## src/rtl/sum_ascii_tx.sv

```systemverilog
// sum_ascii_tx: turns an unsigned adder result into two ASCII decimal
// digits plus a line feed, and sends them one byte per valid/ready handshake.
// Values above 99 print as "??" followed by the line feed.
module sum_ascii_tx #(
    parameter int WIDTH = 6
) (
    input  logic             clk,
    input  logic             rst,
    input  logic             in_valid,
    output logic             in_ready,
    input  logic [WIDTH-1:0] in_value,
    output logic             tx_valid,
    input  logic             tx_ready,
    output logic [7:0]       tx_data,
    output logic             busy
);

    typedef enum logic [2:0] {
        S_IDLE,
        S_CONV,
        S_TX_TENS,
        S_TX_ONES,
        S_TX_EOL
    } state_t;

    localparam logic [WIDTH-1:0] TEN      = WIDTH'(10);
    localparam logic [7:0]       CH_ZERO  = 8'h30;
    localparam logic [7:0]       CH_QUEST = 8'h3F;
    localparam logic [7:0]       CH_LF    = 8'h0A;

    state_t           r_state;
    logic [3:0]       r_tens;
    logic [WIDTH-1:0] r_rem;
    logic             r_ovf;
    logic             r_tx_valid;
    logic [7:0]       r_tx_data;

    logic             w_rem_ge10;
    logic             w_tens_max;
    logic             w_conv_ovf;
    logic             w_tx_fire;
    logic [7:0]       w_tens_char;
    logic [7:0]       w_ones_char;

    // Repeated-subtraction divider conditions and the characters to load.
    // The tens character is loaded on the same edge that may set ovf, so it
    // looks at the overflow condition directly rather than at r_ovf.
    always_comb begin
        w_rem_ge10  = (r_rem >= TEN);
        w_tens_max  = (r_tens == 4'd9);
        w_conv_ovf  = w_rem_ge10 && w_tens_max;
        w_tx_fire   = r_tx_valid && tx_ready;
        w_tens_char = w_conv_ovf ? CH_QUEST : (CH_ZERO + {4'b0000, r_tens});
        w_ones_char = r_ovf      ? CH_QUEST : (CH_ZERO + {4'b0000, r_rem[3:0]});
    end

    // Main FSM: accept, divide by 10 one step per cycle, then send three bytes.
    always_ff @(posedge clk) begin
        if (rst) begin
            r_state    <= S_IDLE;
            r_tens     <= 4'd0;
            r_rem      <= '0;
            r_ovf      <= 1'b0;
            r_tx_valid <= 1'b0;
            r_tx_data  <= 8'h00;
        end else begin
            case (r_state)
                S_IDLE: begin
                    if (in_valid) begin
                        r_rem   <= in_value;
                        r_tens  <= 4'd0;
                        r_ovf   <= 1'b0;
                        r_state <= S_CONV;
                    end
                end
                S_CONV: begin
                    if (w_rem_ge10 && !w_tens_max) begin
                        r_rem  <= r_rem - TEN;
                        r_tens <= r_tens + 4'd1;
                    end else begin
                        // rem < 10 means the digits are final; rem >= 10 with
                        // tens at 9 means the value does not fit in two digits.
                        if (w_rem_ge10) begin
                            r_ovf <= 1'b1;
                        end
                        r_tx_valid <= 1'b1;
                        r_tx_data  <= w_tens_char;
                        r_state    <= S_TX_TENS;
                    end
                end
                S_TX_TENS: begin
                    if (w_tx_fire) begin
                        r_tx_data <= w_ones_char;
                        r_state   <= S_TX_ONES;
                    end
                end
                S_TX_ONES: begin
                    if (w_tx_fire) begin
                        r_tx_data <= CH_LF;
                        r_state   <= S_TX_EOL;
                    end
                end
                S_TX_EOL: begin
                    // tx_data keeps the line feed; it only changes when a
                    // TX state is entered again.
                    if (w_tx_fire) begin
                        r_tx_valid <= 1'b0;
                        r_state    <= S_IDLE;
                    end
                end
                default: begin
                    r_tx_valid <= 1'b0;
                    r_state    <= S_IDLE;
                end
            endcase
        end
    end

    // Outputs come from registered state; in_ready is additionally gated by
    // rst so nothing is offered while the block is being reset.
    always_comb begin
        in_ready = (r_state == S_IDLE) && !rst;
        busy     = (r_state != S_IDLE);
        tx_valid = r_tx_valid;
        tx_data  = r_tx_data;
    end

endmodule

```

## config.mk

```make
export PLATFORM = ihp-sg13g2
export DESIGN_NAME = sum_ascii_tx
export DESIGN_NICKNAME = d
export VERILOG_FILES = /design/src/rtl/sum_ascii_tx.sv
export SDC_FILE = /design/constraint.sdc
export NUM_CORES = 1
export LEC_CHECK = 0
export BUFFER_PORTS_ARGS = -buffer_cell sg13g2_buf_2
export CAP_MARGIN = 20
export CORE_MARGIN = 20
export CORE_UTILIZATION = 56
export CTS_CLUSTER_DIAMETER = 30
export DETAILED_ROUTE_END_ITERATION = 7
export PLACE_DENSITY = 0.87
export SETUP_SLACK_MARGIN = 0.02
export SYNTH_ARGS = -nofsm -noshare
export SYNTH_HDL_FRONTEND = slang
export SYNTH_SLANG_ARGS = --single-unit
```

## constraint.sdc

```tcl
create_clock -name clk -period 1.7 [get_ports clk]
set_clock_uncertainty 0.1 [all_clocks]
set_input_delay 0.085 -clock clk [delete_from_list [all_inputs] [get_ports clk]]
set_output_delay 0.085 -clock clk [all_outputs]
set_load 0.05 [all_outputs]
```

==> results of run 1 <==
## area by class of cell
type,count,share of cell area
Sequential cell,20,0.393
Tie cell,22,0.0640
Multi-Input combinational cell,105,0.409
Timing Repair Buffer,28,0.0982
Inverter,8,0.0175
Clock buffer,5,0.0182
## routing by layer
layer,GRT usage,vias up,share of wire
Metal1,-,571,-
Metal2,0.147,483,0.57
Metal3,0.0807,24,0.41
Metal4,0.000457,0,0.028
Metal5,0,-,0
## flip-flops by register name, summed over array words and instances (netlist names)
register and count:
r_rem 6, tx_data 5, r_tens 4, r_state 3
r_ovf 1, tx_valid 1
## cell families after synthesis
| family | count (synthesis) |
|---|---|
| compound gates | 36 |
| simple gates | 61 |
| other cells | 2 |
| buf+inv | 19 |
| flops | 20 |
| xor+xnor | 2 |
| mux | 6 |
## final timing paths
path,start,to,slack (ns),depth (start not counted)
min reg2reg,tx_data[2],tx_data[2],0.21,2
min,in_value[0],r_rem[0],0.06,3
max reg2reg,r_rem[2],r_rem[1],0.26,6
max,r_rem[2],r_rem[1],0.26,6
## Yosys cell counts (3+ instances only)
library cell / instances / area (µm²)
nand3_1: 3 / 27.2
nor2_1: 19 / 138
and2_1: 9 / 81.6
buf_1: 5 / 36.3
nand2b_1: 3 / 27.2
nand2_1: 9 / 65.3
a221oi_1: 5 / 72.6
o21ai_1: 15 / 136
nor3_1: 5 / 45.4
nor2b_1: 5 / 45.4
a22oi_1: 3 / 32.5
inv_1: 8 / 43.5
mux2_1: 6 / 109
a21oi_1: 12 / 109
dfrbpq_1: 20 / 980
## metrics by stage
| step | hold slack (ns) | worst slack (ns) |
|---|---|---|
| after floorplan | 0.105 | 0.425 |
| after global placement | 0.132 | 0.369 |
| after detailed placement | 0.139 | 0.309 |
| after CTS | 0.0456 | 0.280 |
| after global routing | 0.0294 | 0.145 |
| final | 0.0558 | 0.257 |
## report_power, final
group	internal, W	switching [W]	total [W]
Combinational	0.0000931	0.000171	0.000264
Clock	0.0000585	0.0000953	0.000154
Sequential	0.000686	0.0000204	0.000706
## critical path: cells and delay by family (launching register included)
kind	cells	cell delay (ns)
flip-flops	1	0.23
buffers and inverters	1	0.16
AO/OA/AOI/OAI	5	0.81
## what timing repair did
action	in CTS	in global routing
setup buffers	0	0
endpoints found under the hold margin	3	0
hold buffers	1	0
==> out/metrics.yaml, run 1 <==
finish:
  fin_util: 0.711
  final_cell_mix: "buf_2 (23), dfrbpq_1 (20), tiehi (20)"
  multi_input_area_um2: 1020
  nFillCells: 184
  final_area_um2: 2490
  layout.cells.non_filler: 188
  seq_area_um2: 980
  layout-drive-gt1-share: 0.133
  num_antenna_cells: 0
  layout_commonest_cell: "buf_2"
  nets: 200
  synthToLayoutAreaGrowth_pct: 13.9
clocking:
  ctsRootBufferMaster: "buf_2"
  cts_tree: "done"
  cts_inserted_buffers: 5
  clock_latency_ns: 0.19
  clockBufferDepth: 2
  cts_resized: 0
  clkSinkCount: 20
  clk_pin_slew_ns: 0.06
  cts_max_level: 2
sta:
  finalCritPeriodShare: 0.849
  timing.fmax_ghz: 0.693
  rsz0062_at_grt: "no"
  drv_fanout: 0
  tns_ns: 0
  period_minus_slack_ns: 1.44
  worst_pin_slew_ns: 0.330
  relSlewSlack: 0.868
  hold_viol: 0
  setup_violations: 0
  slew_violations: 0
floorplan:
  fp.dieH_um: 103
  io_pins: 21
  rows: 15
  core_um2: 3510
  start_util: 0.624
  fp.dieW_um: 103
  tap_cells: 0
  die_area_um2: 10500
drt:
  drc: 0
  wirelength_mm: 3.90
  routedWlPerCell_um: 20.8
  drt-pass1-iter-count: 4
  dr_wl_metal3_mm: 1.59
  route.vias.total: 1078
  post_drt_via_cell_ratio: 5.73
  routed-wl-metal4_um: 109
  wl_metal2_mm: 2.21
  drtIter0Drc: 100
  antenna_left: 0
worst_setup_path:
  worst_setup_path_end_kind: "flip-flop"
  path_cells: "o21ai_1 > a22oi_1 > buf_1 > a21o_1 > o21ai_1 > a221oi_1"
  worstPathArrival_ns: 1.39
  path_class: "reg -> reg"
  critPathLaunchType: "flip-flop"
  crit_required_ns: 1.65
  worst-path-max-fanout: 8
  crit_slowest_cell: "a21o_1"
  slowest_delay_ns: 0.24
  cp_common_cell: "o21ai_1"
place:
  gp_congestion: 0.489
  place_hpwl_mm: 3.14
  placed_cell_area_um2: 2430
  place_inst: 182
  portBuffers: 18
global_route:
  grt_pass1_vias: 1047
  antenna_found_initial: 0
  grt_pass1_wl_mm: 6.42
  gr-total-overflow: 0
  grtUsageTotal: 0.0548
  grt_max_degree: 9
pwr:
  powerDensity_nw_per_um2: 451
  p_total_w: 0.00112
  peakVddDrop_mv: 2.35
  cellLeakagePower_nw: 72.7
yosys:
  synth_flop_cell: "dfrbpq_1"
  synth.distinct_cells: 28
  synthXorXnorAreaFrac: 0.0133
  post_synth.cell_area_avg_um2: 15.0
  synthSimpleGateAreaFrac: 0.238
  synth-seq-area-share: 0.447
  synth_warnings: 1
  synthesis.area_um2: 2190
  synth_cells: 146
  synth_compound_area_frac: 0.166
  synth_mux_area_frac: 0.0497
  ys_seq_elements: 20
  synth_comb_area_leader: "simple AND/OR/NAND/NOR gates"
run_status:
  status: "finished, final reports clean"
job:
  cap_viol_max_count: 0
min_path:
  min_path_type: "in -> reg"
No activity file was read; power rests on OpenSTA's default activity.
==> run 2, diff against run 1 <==
--- a/config.mk
+++ b/config.mk
@@ -8,10 +8,10 @@
 export BUFFER_PORTS_ARGS = -buffer_cell sg13g2_buf_2
 export CAP_MARGIN = 20
 export CORE_MARGIN = 20
-export CORE_UTILIZATION = 56
+export CORE_UTILIZATION = 51
 export CTS_CLUSTER_DIAMETER = 30
 export DETAILED_ROUTE_END_ITERATION = 7
-export PLACE_DENSITY = 0.87
+export PLACE_DENSITY = 0.84
 export SETUP_SLACK_MARGIN = 0.02
 export SYNTH_ARGS = -nofsm -noshare
 export SYNTH_HDL_FRONTEND = slang
==> constraint.sdc (replaced) <==
create_clock -name clk -period 1.25 [get_ports clk]
set_clock_uncertainty 0.1 [all_clocks]
set_input_delay 0.0625 -clock clk [delete_from_list [all_inputs] [get_ports clk]]
set_output_delay 0.0625 -clock clk [all_outputs]
set_load 0.05 [all_outputs]
==> out/metrics.yaml, run 2 (synthesized netlist as in run 1, its figures left out) <==
drt:
  routedWlPerCell_um: 20.5
  routed-wl-metal4_um: 248
  wl_metal2_mm: 2.34
  drtIter0Drc: 69
  antenna_left: 0
  post_drt_via_cell_ratio: 5.50
  drt-pass1-iter-count: 4
  route.vias.total: 1177
  drc: 0
  wirelength_mm: 4.39
  dr_wl_metal3_mm: 1.80
clocking:
  clkSinkCount: 20
  ctsRootBufferMaster: "buf_2"
  cts_inserted_buffers: 5
  clock_latency_ns: 0.20
  clk_pin_slew_ns: 0.06
  clockBufferDepth: 2
  cts_tree: "done"
  cts_max_level: 2
floorplan:
  core_um2: 3950
  rows: 16
  tap_cells: 0
  fp.dieW_um: 106
  fp.dieH_um: 106
  start_util: 0.555
  die_area_um2: 11100
  io_pins: 21
worst_setup_path:
  r2r_setup_slack_ns: -0.002
  timing.rr.start: "r_rem[2]"
  crit_required_ns: 1.22
  r2r-end: "r_tens[0]"
  worstPathArrival_ns: 1.22
  path_class: "reg -> reg"
  worst_setup_path_end_kind: "flip-flop"
  critPathLaunchType: "flip-flop"
  worst-path-max-fanout: 4
  reg2reg_depth: 8
min_path:
  min_path_type: "in -> reg"
  hold_path_end: "r_rem[4]"
  hold_start: "in_value[4]"
  min_path_cells: 4
pwr:
  swShare: 0.255
  peakVddDrop_mv: 6.02
  p_clk_frac: 0.148
  p_sw_w: 0.000421
  p_int_w: 0.00123
  comb_power_share: 0.274
  cellLeakagePower_nw: 88.0
  seqPwrFrac: 0.579
  p_total_w: 0.00165
  powerDensity_nw_per_um2: 593
sta:
  rsz0062_at_grt: "yes"
  drv_fanout: 0
  hold_viol: 0
  timing.fmax_ghz: 0.798
  slew_violations: 0
  relSlewSlack: 0.934
  setup_ws_ns: -0.00241
  period_minus_slack_ns: 1.25
  worst_pin_slew_ns: 0.166
  finalCritPeriodShare: 1.00
  setup_violations: 1
finish:
  num_antenna_cells: 0
  fin_util: 0.705
  final_cell_mix: "buf_2 (33), buf_1 (21), tiehi (20)"
  nets: 223
  largest_reg_flops: 6
  regMostFlops: "r_rem"
  layout.cells.non_filler: 214
  synthToLayoutAreaGrowth_pct: 27.1
  layout_commonest_cell: "buf_2"
  layout-drive-gt1-share: 0.229
place:
  place_hpwl_mm: 3.29
  portBuffers: 18
  gp_congestion: 0.487
  place_inst: 192
global_route:
  gr-usage-metal3: 0.0807
  grt_pass1_vias: 1076
  antenna_found_initial: 0
  grtUsageTotal: 0.0570
  gr-usage-metal2: 0.156
  grt_max_degree: 9
  gr-total-overflow: 0
  grt_use_metal4: 0.00178
  grt_pass1_wl_mm: 6.67
  busiest_layer: "Metal2"
run_status:
  status: "finished with violations"
  violations: "setup timing"
job:
  cap_viol_max_count: 0
==> run 2: cell types whose count changed in the layout (fill, tap and decap cells not counted), moves of 2 or more <==
cell           change
buf_1             +12
buf_2             +10
dfrbpq_1           -4
dfrbpq_2           +4
dlygate4sd3_1      +2
nor2b_1            -2
nor2b_2            +2
==> run 2: worst max path at each step <==
stage	from	endpoint	slack, ns	cells after the start
3_3_place_gp	r_rem[1]	tx_data[0]	0.03	6
2_1_floorplan	r_rem[1]	tx_data[3]	0.01	6
6_report	r_rem[2]	r_tens[0]	-0.002	8
4_1_cts	r_tens[3]	tx_data[0]	0.02	8
5_1_grt	r_rem[2]	r_tens[0]	-0.06	8
3_5_place_dp	r_tens[3]	tx_data[0]	-0.02	6
==> run 2: power groups by stage <==
stage | clock, W | sequential (W) | combinational (W)
2_1_floorplan | 0 | 0.00100 | 0.000261
4_1_cts | 0.000253 | 0.000956 | 0.000403
3_3_place_gp | 0 | 0.000968 | 0.000368
5_1_grt | 0.000287 | 0.000957 | 0.000492
3_5_place_dp | 0 | 0.000971 | 0.000381
6_report | 0.000244 | 0.000955 | 0.000452
==> run 2: what timing repair did <==
action,CTS,global route
resized for setup,3,13
setup endpoints to repair,10,16
setup buffers,4,8
hold buffers,2,1
endpoints found under the hold margin,6,1
pin swaps,2,10
==> run 2: metal layers <==
metal / up-vias / share of wire
Metal3: 38 / 0.41
Metal4: 0 / 0.057
Metal5: - / 0
Metal2: 517 / 0.53
Metal1: 622 / -
==> run 2: cell type report <==
cell class              count  area, µm²
tie cells                  22        160
clock buffers               8       67.1
repair buffers             51        472
inverters                   8       43.5
multi-input cells         105       1050
fillers                   192       1160
flip-flops and latches     20        987
==> run 2: worst max-delay path, stage by stage (launching register included) <==
cell and delay, ns:
dfrbpq_2 0.20, o21ai_1 0.13, a22oi_1 0.15, buf_1 0.10, buf_2 0.08, a21o_2 0.15
buf_1 0.08, mux2_1 0.11, nor2_1 0.05
==> run 2: through the flow <==
stage / hold slack, ns / cell area (µm²) / setup WS [ns] / TNS (ns)
2_1_floorplan: 0.0830 / 2340 / 0.0144 / 0
3_3_place_gp: 0.157 / 2520 / 0.0262 / 0
3_5_place_dp: 0.159 / 2520 / -0.0156 / -0.0157
4_1_cts: 0.00923 / 2660 / 0.0165 / 0
5_1_grt: 0.0244 / 2780 / -0.0603 / -0.472
6_report: 0.0431 / 2780 / -0.00241 / -0.00241
